===== src/rtl/rv32i_fetch_unit.sv =====
// RV32I instruction fetch unit: issues single-outstanding instruction-memory reads, buffers
// returned words in a 2-entry FIFO toward decode, and handles redirects and misaligned targets.
module rv32i_fetch_unit #(
  parameter logic [31:0] RESET_PC = 32'h0040_0000
) (
  input  logic        clk,
  input  logic        rst_n,
  output logic        imem_req,
  output logic [31:0] imem_addr,
  input  logic        imem_rvalid,
  input  logic [31:0] imem_rdata,
  input  logic        redirect_valid,
  input  logic [1:0]  pc_sel,
  input  logic [31:0] redirect_base,
  input  logic [31:0] imm,
  input  logic [31:0] alu_out,
  output logic        if_valid,
  input  logic        if_ready,
  output logic [31:0] if_instr,
  output logic [31:0] if_pc,
  output logic        fetch_fault
);

  typedef enum logic [1:0] {StIdle, StFetch, StWait, StFault} state_e;

  state_e      state_q;
  logic [31:0] pc_q;
  logic [31:0] req_addr_q;
  logic        outstanding_q;
  logic        drop_q;
  logic        fault_q;

  logic [31:0] instr_q [2];
  logic [31:0] addr_q  [2];
  logic        rd_ptr_q;
  logic        wr_ptr_q;
  logic [1:0]  count_q;
  logic [1:0]  count_d;

  logic [31:0] target;
  logic        redirect_take;
  logic        rsp;
  logic        issue;
  logic        push;
  logic        pop;

  // Redirect target selection; reserved encoding behaves like sequential flow.
  always_comb begin
    target = redirect_base + 32'd4;
    unique case (pc_sel)
      2'd1:    target = redirect_base + imm;
      2'd2:    target = {alu_out[31:1], 1'b0};
      default: target = redirect_base + 32'd4;
    endcase
  end

  // Handshake decode; a taken redirect overrides issue, push and pop in the same cycle.
  always_comb begin
    redirect_take = redirect_valid && (state_q != StFault);
    rsp           = imem_rvalid && outstanding_q;
    issue         = (state_q == StFetch) && !outstanding_q && !redirect_take &&
                    (({1'b0, count_q} + {2'b00, outstanding_q}) < 3'd2);
    push          = rsp && !drop_q && !redirect_take && (state_q == StWait);
    pop           = if_valid && if_ready && !redirect_take;
    count_d       = count_q;
    unique case ({push, pop})
      2'b10:   count_d = count_q + 2'd1;
      2'b01:   count_d = count_q - 2'd1;
      default: count_d = count_q;
    endcase
  end

  // Control FSM with PC, outstanding/drop tracking and sticky fault flag.
  always_ff @(posedge clk or negedge rst_n) begin
    if (!rst_n) begin
      state_q       <= StIdle;
      pc_q          <= RESET_PC;
      req_addr_q    <= '0;
      outstanding_q <= 1'b0;
      drop_q        <= 1'b0;
      fault_q       <= 1'b0;
    end else begin
      if (rsp) begin
        outstanding_q <= 1'b0;
        drop_q        <= 1'b0;
      end
      if (issue) begin
        outstanding_q <= 1'b1;
        req_addr_q    <= pc_q;
        pc_q          <= pc_q + 32'd4;
      end
      if (redirect_take) begin
        pc_q <= target;
        // A response still in flight belongs to the old path and must be discarded.
        if (outstanding_q && !rsp) drop_q <= 1'b1;
        if (target[1]) begin
          fault_q <= 1'b1;
          state_q <= StFault;
        end else begin
          state_q <= StFetch;
        end
      end else begin
        unique case (state_q)
          StIdle:  state_q <= StFetch;
          StFetch: if (issue) state_q <= StWait;
          StWait:  if (rsp) state_q <= StFetch;
          StFault: state_q <= StFault;
          default: state_q <= StIdle;
        endcase
      end
    end
  end

  // Two-entry instruction buffer; redirects flush it.
  always_ff @(posedge clk or negedge rst_n) begin
    if (!rst_n) begin
      instr_q[0] <= '0;
      instr_q[1] <= '0;
      addr_q[0]  <= '0;
      addr_q[1]  <= '0;
      rd_ptr_q   <= 1'b0;
      wr_ptr_q   <= 1'b0;
      count_q    <= '0;
    end else if (redirect_take) begin
      rd_ptr_q <= 1'b0;
      wr_ptr_q <= 1'b0;
      count_q  <= '0;
    end else begin
      if (push) begin
        instr_q[wr_ptr_q] <= imem_rdata;
        addr_q[wr_ptr_q]  <= req_addr_q;
        wr_ptr_q          <= ~wr_ptr_q;
      end
      if (pop) rd_ptr_q <= ~rd_ptr_q;
      count_q <= count_d;
    end
  end

  // Output decode.
  always_comb begin
    imem_req    = issue;
    imem_addr   = pc_q;
    if_valid    = (count_q != 2'd0);
    if_instr    = instr_q[rd_ptr_q];
    if_pc       = addr_q[rd_ptr_q];
    fetch_fault = fault_q;
  end

endmodule


===== config.mk =====
export PLATFORM = asap7
export DESIGN_NAME = rv32i_fetch_unit
export DESIGN_NICKNAME = d
export VERILOG_FILES = /design/src/rtl/rv32i_fetch_unit.sv
export SDC_FILE = /design/constraint.sdc
export NUM_CORES = 1
export LEC_CHECK = 0
export BUFFER_PORTS_ARGS = -buffer_cell BUFx3_ASAP7_75t_R
export CAP_MARGIN = 20
export CORE_MARGIN = 0.5
export CORE_UTILIZATION = 53
export CORNER = BC
export DETAILED_ROUTE_END_ITERATION = 8
export GPL_TIMING_DRIVEN = 0
export HOLD_SLACK_MARGIN = 5.0
export PLACE_DENSITY_LB_ADDON = 0.15
export RECOVER_POWER = 50
export SLEW_MARGIN = 15
export SYNTH_ARGS = -nofsm -noshare
export SYNTH_HDL_FRONTEND = slang
export SYNTH_SLANG_ARGS = --single-unit

===== constraint.sdc =====
# times in ps, capacitances in fF
create_clock -name clk -period 290 [get_ports clk]
set_clock_uncertainty 5 [all_clocks]
set_input_delay 43.5 -clock clk [delete_from_list [all_inputs] [get_ports clk]]
set_output_delay 43.5 -clock clk [all_outputs]
set_load 1 [all_outputs]

Word level (Yosys, flattened, before mapping)

Index checks and enable logic that the tools add are counted.

Add/subtract/negate cells: 6
$lt $le $gt $ge: 4
Equal/unequal tests: 10
Multiplexer cells: 29
Bitwise logic cells: 5
Reductions and logical operators: 26

Operators with widths:

| cell                                                       | count |
|---|---|
| two-way mux 32 bit                                         | 9 |
| bitwise mux 64 bit                                         | 2 |
| adder 32 x 3 -> 32 bit, second input constant              | 2 |
| one-hot mux 32 bit (2 select lines)                        | 1 |
| adder 32 bit                                               | 1 |
| demux 32 bit (select 1 bit)                                | 1 |
| logical AND 1 bit                                          | 12 |
| two-way mux 2 bit                                          | 5 |
| nonzero test 2 bit                                         | 5 |
| two-way mux 1 bit                                          | 9 |
| == test 2 bit, second input constant                       | 4 |
| one-hot mux 2 bit (4 select lines)                         | 1 |
| == test 2 x 1 -> 1 bit, second input constant              | 3 |
| != test 3 bit, second input constant                       | 2 |
| AND reduction 2 bit                                        | 3 |
| greater-or-equal comparator 2 bit, second input constant   | 2 |
| zero test 1 bit                                            | 4 |
| inverter 1 -> 2 bit                                        | 2 |
| one-hot mux 2 bit (2 select lines)                         | 1 |
| adder 2 x 1 -> 3 bit                                       | 1 |
| less-than comparator 3 x 2 -> 1 bit, second input constant | 1 |
| inverter 1 bit                                             | 3 |
| nonzero test 3 bit                                         | 1 |
| adder 2 x 1 -> 2 bit, second input constant                | 1 |
| 4 further kinds                                            | 4 |

Register bits after elaboration: 201
Bits of input ports: 135
Logic and storage cells: 93

Longest topological paths before layout

Gate-level depths: netlist of the first run.

Depth in word-level cells: 8
Depth in mapped cells: 10
Depth with buffers taken out: 10

Least setup slack after synthesis of the first run

Ideal clock, no wire load.

Path kind: register to register
Start: register pc_q[2] (netlist: imem_addr[2])
End: register pc_q[28] (netlist: imem_addr[28])
Setup time: 14.8 ps
Arrival: 276.7 ps
Required time: 270.2 ps
Slack: -6.5 ps
Stages on the path, launching flop included: 10
Period minus slack after synthesis: 296.5 ps
Cell sequence: DFFASRHQNx1 -> OR4x2 -> OR4x2 -> OR3x1 -> BUFx6f -> OR5x1 -> OA211x2 -> OR3x1 -> OA22x2 -> NAND2x2

Cells in the longest elaborated chain, start to end: 3

RTL lines:

| what                   | RTL line | RTL |
|---|---|---|
| start, declared        | 27       | `logic [31:0] pc_q;` |
| start signal, assigned | 90       | `pc_q <= pc_q + 32'd4;` |
| start signal, assigned | 93       | `pc_q <= target;` |
| adder 32 x 3 -> 32 bit | 90       |  |
| two-way mux 32 bit     | 87       | `if (issue) begin` |
| two-way mux 32 bit     | 92       | `if (redirect_take) begin` |

No other way between the ends. The select of a mux whose other input is x is not followed.
A chain may end at the register's enable or synchronous reset.

Final worst setup path of the first run

Start: register state_q[0]
End: register instr_q[24] (netlist name)

Cells in the longest elaborated chain, start to end: 6
Elaborated cells on any way between the ends: 8
Classes of those cells: eq/ne: 2; bitwise: 1; reduce/logical: 5

RTL lines:

| what                            | RTL line | RTL |
|---|---|---|
| start, declared                 | 26       | `state_e state_q;` |
| start signal, assigned          | 76       | `state_q <= StIdle;` |
| start signal, assigned          | 98       | `state_q <= StFault;` |
| start signal, assigned          | 100      | `state_q <= StFetch;` |
| != test 2 bit                   | 59       | `redirect_take = redirect_valid && (state_q != StFault);` |
| logical AND 1 bit               | 59       |  |
| zero test 1 bit                 | 63       | `push = rsp && !drop_q && !redirect_take && (state_q == StWait);` |
| logical AND 1 bit (2 in a row)  | 63       |  |
| AND reduction 2 bit (no line) * | --       |  |
| end signal, assigned by index   | 130      | `instr_q[wr_ptr_q] <= imem_rdata;` |
| end, declared                   | 33       | `logic [31:0] instr_q [2];` |

Mark *: on every way between the ends. The rest lies on a longest branch, timed or not.

==> results.json, run 1 <==
{
  "drv_slew": 0,
  "gp_congestion": 0.593,
  "stdcell_count": 2224,
  "min_period_ps": 286,
  "synth-xor-area-share": 0.0696,
  "drt_iter0_drc": 372,
  "num_rows": 71,
  "cap_violations": 0,
  "power_density_nw_per_um2": 9980,
  "min_path_type": "input port to register",
  "syn_avg_cell_area_um2": 0.135,
  "htreeDepth": 1,
  "worstPathRequired_ps": 343,
  "cp_slowest_stage_delay_ps": 53,
  "antenna_left": 0,
  "area_delta_synth_final_pct": 23.9,
  "via_count": 16108,
  "ys_warn_count": 1,
  "core_um2": 372,
  "clock-sinks": 201,
  "synth_compound_area_frac": 0.249,
  "grt_pass1_wl_um": 7380,
  "start_util": 0.539,
  "m2Wirelength_um": 1660,
  "dieWidth_um": 20.4,
  "grt_overflow": 0,
  "die_h_um": 20.4,
  "regArea_um2": 76.2,
  "crit_path_max_fanout": 10,
  "dr_wl_m4_um": 578,
  "setup_tns_ps": 0,
  "arrival_ps": 339,
  "hold_viol_final": 0,
  "peakVddDrop_mv": 3.83,
  "grt_max_degree": 68,
  "routedWlPerCell_um": 2.17,
  "finalWirelength_um": 4830,
  "synth.cell_area_um2": 200,
  "vias_per_cell": 7.24,
  "diodes": 0,
  "setup_violations": 0,
  "grt_usage": 0.138,
  "worstPathCellList": "INVx1, OR5x1, INVx1, AND3x1, BUFx3, BUFx2, AO21x1, BUFx2",
  "synth_comb_area_leader": "compound AO/OA/AOI/OAI gates",
  "crit_path_end_kind": "register",
  "cts_made_buffers": 23,
  "slew_headroom": 0.258,
  "cp_slowest_cell": "DFFASRHQNx1",
  "nets": 2204,
  "die_area_um2": 418,
  "wl_m3_um": 2480,
  "synth_fa_ha_area_frac": 0.0167,
  "path_buf_inv": 5,
  "status": "finished, final reports clean",
  "drc": 0,
  "synth_cell_types": 46,
  "final_layout_size_suffix_gt1_frac": 0.455,
  "leakage_uw": 0.151,
  "grt_pass1_vias": 14609,
  "synth.yosys.seq_area_share": 0.380,
  "period_share": 0.986,
  "synthSimpleGateAreaFrac": 0.219,
  "hpwl_um": 3670,
  "crit_family": "buffers and inverters",
  "worst_pin_slew_ps": 238,
  "max_freq_mhz": 3500,
  "path_class": "register to register",
  "multi_input_area_um2": 111,
  "r2r_slack_ps": 4,
  "drt_pass1_iterations": 4,
  "path_clk_slew_ps": 12,
  "placed_cells": 2043,
  "synth_ff_type": "DFFASRHQNx1",
  "startpoint_type": "register",
  "cts_root_buf": "BUFx4",
  "clk_latency_ps": 73,
  "rsz0062_at_grt": "false",
  "cts_tree": "built",
  "io_buffers": 210,
  "syn_inst": 1488,
  "ys_ff_latch": 201,
  "cts.path.max_buffers": 3,
  "num-fill-cells": 1984,
  "async_flop_share": 1.00,
  "ios": 234
}
[state kept, by name (all words and copies together), names as in the netlist, 2 cells and up]
register	count
instr_q	64
addr_q	64
req_addr_q	32
imem_addr	32
count_q	2
state_q	2
[power breakdown]
| part | total [µW] | switching, µW | internal (µW) |
|---|---|---|---|
| Clock | 868 | 364 | 503 |
| Combinational | 820 | 376 | 444 |
| Sequential | 792 | 22.8 | 769 |
| Total | 2480 | 763 | 1720 |
[synth_stat cells, types with 23 or more instances]
| cell | n | area share |
|---|---|---|
| DFFASRHQNx1 | 201 | 0.38 |
| NAND2x1 | 156 | 0.068 |
| AO21x1 | 154 | 0.067 |
| OA21x2 | 149 | 0.076 |
| AND2x2 | 136 | 0.059 |
| INVx1 | 129 | 0.028 |
| BUFx2 | 92 | 0.033 |
| XOR2x2 | 64 | 0.051 |
| AND3x1 | 49 | 0.021 |
| AOI21x1 | 46 | 0.027 |
| NOR2x1 | 44 | 0.019 |
| AO221x1 | 37 | 0.027 |
| OR3x1 | 29 | 0.013 |
| MAJx2 | 24 | 0.016 |
| XNOR2x2 | 23 | 0.018 |
[final cells by class]
class | count | area share
Tie cell | 201 | 0.0354
Multi-Input combinational cell | 1059 | 0.448
Tap cell | 142 | 0.0167
Buffer | 95 | 0.0290
Timing Repair Buffer | 358 | 0.118
Clock buffer | 37 | 0.0232
Inverter | 129 | 0.0228
Sequential cell | 201 | 0.307
Clock inverter | 2 | 0.000587
[tightest hold or removal path: stages]
cell	delay (ps)
BUFx3	10
AO32x1	13
AO21x1	14
AO21x1	14
[placed cells by master (no fill, tap or decap), drive strengths merged, types with 13 or more instances in the layout]
cell type	netlist	routed
NOR2	44	44
AOI21	46	46
TIEHI	1	201
OAI21	13	13
XOR2	64	64
AO22	15	15
BUF	98	490
OR2	16	16
AO21	154	154
OR3	34	34
AND2	136	136
INV	129	131
MAJ	24	24
NAND2	157	157
AND4	20	20
OA21	149	149
DFFASRHQN	201	201
AO221	37	37
OA211	20	20
XNOR2	23	23
AND3	49	49
OR4	16	16
[kinds of logic after synthesis]
logic type,after synthesis
AO/OA/AOI/OAI,462
XOR/XNOR,87
adder cells (fa/ha/maj),25
buffers and inverters,227
flip-flops,201
other,1
AND/OR/NAND/NOR,485
[layer usage]
metal,track usage,share of wire,up-vias
M7,0,0,-
M6,0,0,0
M5,0.0220,0.024,0
M4,0.0232,0.12,163
M3,0.297,0.51,1137
M2,0.327,0.34,8778
M1,-,-,6030
[repair_timing]
item                                    4_1_cts  5_1_grt
pin swaps                                     5        7
hold buffers                                134        0
endpoints found under the setup margin        5       56
gates resized for setup                       3        4
hold endpoints to repair                    113        0
setup buffers                                 5        6
[worst paths after layout]
path | from | depth (start not counted) | endpoint
setup reg to reg | state_q[0] | 8 | instr_q[24]
max in group asynchronous | rst_n | 6 | instr_q[15]
hold / removal | alu_out[7] | 4 | imem_addr[7]
hold reg to reg | imem_addr[1] | 1 | imem_addr[1]
min in group asynchronous | rst_n | 5 | imem_addr[13]
setup / recovery | state_q[0] | 8 | instr_q[24]
[through the flow]
| stage | total power, µW | hold WS [ps] | area (µm²) | util | setup slack (ps) |
|---|---|---|---|---|---|
| global placement | 1590 | 33.7 | 232 | 0.624 | -14.9 |
| global route | 2550 | 5.14 | 248 | 0.668 | 0.123 |
| floorplan | 1310 | 12.7 | 209 | - | -0.772 |
| detailed placement | 1590 | 33.9 | 233 | 0.626 | -18.6 |
| CTS | 2480 | 5.92 | 249 | 0.670 | 0.294 |
| finish | 2480 | 8.25 | 248 | 0.668 | 4.18 |
No activity file was read; power rests on OpenSTA's default activity.
==> run 2, diff against run 1 <==
--- a/constraint.sdc
+++ b/constraint.sdc
@@ -4,3 +4,3 @@
 set_input_delay 43.5 -clock clk [delete_from_list [all_inputs] [get_ports clk]]
 set_output_delay 43.5 -clock clk [all_outputs]
-set_load 1 [all_outputs]
+set_load 2 [all_outputs]
==> results.json, run 2 (synthesized netlist as in run 1, its figures left out) <==
{
  "status": "finished, final reports clean",
  "layout_commonest_cell": "BUFx3",
  "routedWlPerCell_um": 2.17,
  "vias_per_cell": 7.30,
  "clock-sinks": 201,
  "wl_m3_um": 2490,
  "ios": 234,
  "r2r_slack_ps": 3,
  "path_class": "register to register",
  "final_layout_size_suffix_gt1_frac": 0.455,
  "drt_pass1_iterations": 4,
  "crit_path_max_fanout": 10,
  "rr_worst_depth": 8,
  "hpwl_um": 3670,
  "hold_viol_final": 0,
  "max_freq_mhz": 3480,
  "power.total_uw": 2520,
  "setup_violations": 0,
  "grt_max_degree": 68,
  "via_count": 16247,
  "worst_pin_slew_ps": 247,
  "cts_root_buf": "BUFx4",
  "cap_violations": 0,
  "cts.path.max_buffers": 3,
  "gp_congestion": 0.593,
  "io_buffers": 210,
  "dieWidth_um": 20.4,
  "grt_usage": 0.138,
  "leakage_uw": 0.152,
  "diodes": 0,
  "path_clk_slew_ps": 12,
  "peakVddDrop_mv": 3.83,
  "power_density_nw_per_um2": 10100,
  "grt_pass1_vias": 14609,
  "slew_headroom": 0.227,
  "m2Wirelength_um": 1650,
  "r2r-start": "state_q[0]",
  "drc": 0,
  "holdPathStages": 4,
  "nets": 2205,
  "cts_made_buffers": 23,
  "area_delta_synth_final_pct": 24.0,
  "min_period_ps": 287,
  "rsz0062_at_grt": "false",
  "num_rows": 71,
  "core_um2": 372,
  "num-fill-cells": 1981,
  "worstPathRequired_ps": 343,
  "start_util": 0.539,
  "startpoint_type": "register",
  "mostFrequentLayoutCells": "BUFx3 (229), BUFx2 (226), DFFASRHQNx1 (201), TIEHIx1 (201), NAND2x1 (156)",
  "dr_wl_m4_um": 581,
  "grt_overflow": 0,
  "min_path_type": "input port to register",
  "cts_tree": "built",
  "drt_iter0_drc": 358,
  "die_h_um": 20.4,
  "drv_slew": 0,
  "worstHoldStart": "alu_out[7]",
  "finalWirelength_um": 4840,
  "htreeDepth": 1,
  "whs_endpoint": "imem_addr[7]",
  "holdWs_ps": 8.28,
  "reg_top3": "addr_q: 64 flops, instr_q: 64 flops",
  "die_area_um2": 418,
  "rr_endpoint": "instr_q[24]",
  "period_share": 0.990,
  "antenna_left": 0,
  "clk_latency_ps": 73,
  "grt_pass1_wl_um": 7380,
  "arrival_ps": 340,
  "crit_path_end_kind": "register"
}
[run 2: cell types whose count changed in the layout (fill, tap and decap cells not counted)]
| cell | delta |
|---|---|
| BUFx3 | +3 |
| BUFx2 | -2 |
[run 2: layer usage]
metal  share of wire  global-route usage  vias to the layer above
M2              0.34               0.327                     8856
M4              0.12              0.0232                      156
M6                 0                   0                        0
M5             0.024              0.0220                        0
M3              0.51               0.297                     1203
M1                 -                   -                     6032
M7                 0                   0                        -
[run 2: through the flow]
| stage | cell area, µm² | setup slack, ps | util | std cells | setup TNS (ps) |
|---|---|---|---|---|---|
| global placement | 232 | -14.9 | 0.624 | 2040 | -66.1 |
| floorplan | 209 | -0.772 | - | 1688 | -0.772 |
| CTS | 249 | 0.294 | 0.670 | 2220 | 0 |
| global route | 249 | 0.790 | 0.669 | 2225 | 0 |
| finish | 249 | 3.01 | 0.669 | 2225 | 0 |
| detailed placement | 233 | -18.6 | 0.626 | 2043 | -74.0 |
[run 2: how the worst max path moves through the flow]
stage                  from        endpoint  cells after the start
2_1_floorplan  imem_addr[2]   imem_addr[28]                      9
3_3_place_gp         imm[0]   imem_addr[28]                     11
3_5_place_dp         imm[0]   imem_addr[28]                     11
4_1_cts          count_q[1]  req_addr_q[21]                      9
5_1_grt          state_q[0]     instr_q[24]                      8
6_report         state_q[0]     instr_q[24]                      8
[run 2: cell type report]
cell class	instances	area [µm²]	share of cell area
inverters	129	5.66	0.0228
clock buffers	37	5.76	0.0232
tie cells	201	8.79	0.0354
repair buffers	359	29.4	0.118
well taps	142	4.14	0.0167
plain buffers	95	7.23	0.0291
multi-input cells	1059	111	0.447
flip-flops and latches	201	76.2	0.307
clock inverters	2	0.146	0.000587
[run 2: repair_timing]
action                                 CTS  global route
endpoints found under the hold margin  113             0
setup buffers                            5             7
setup endpoints to repair                5            62
pin swaps                                5             7
gates resized for setup                  3             6
hold buffers                           134             0
[run 2: critical path: stages, from the launching register on]
cell	delay [ps]
DFFASRHQNx1	54
INVx1	19
OR5x1	45
INVx1	22
AND3x1	32
BUFx3	28
BUFx2	28
AO21x1	18
BUFx2	13
[run 2: report_power, final]
group,internal [µW],total (µW),switching (µW)
Clock,503,868,365
Combinational,447,855,408
Sequential,769,792,22.8
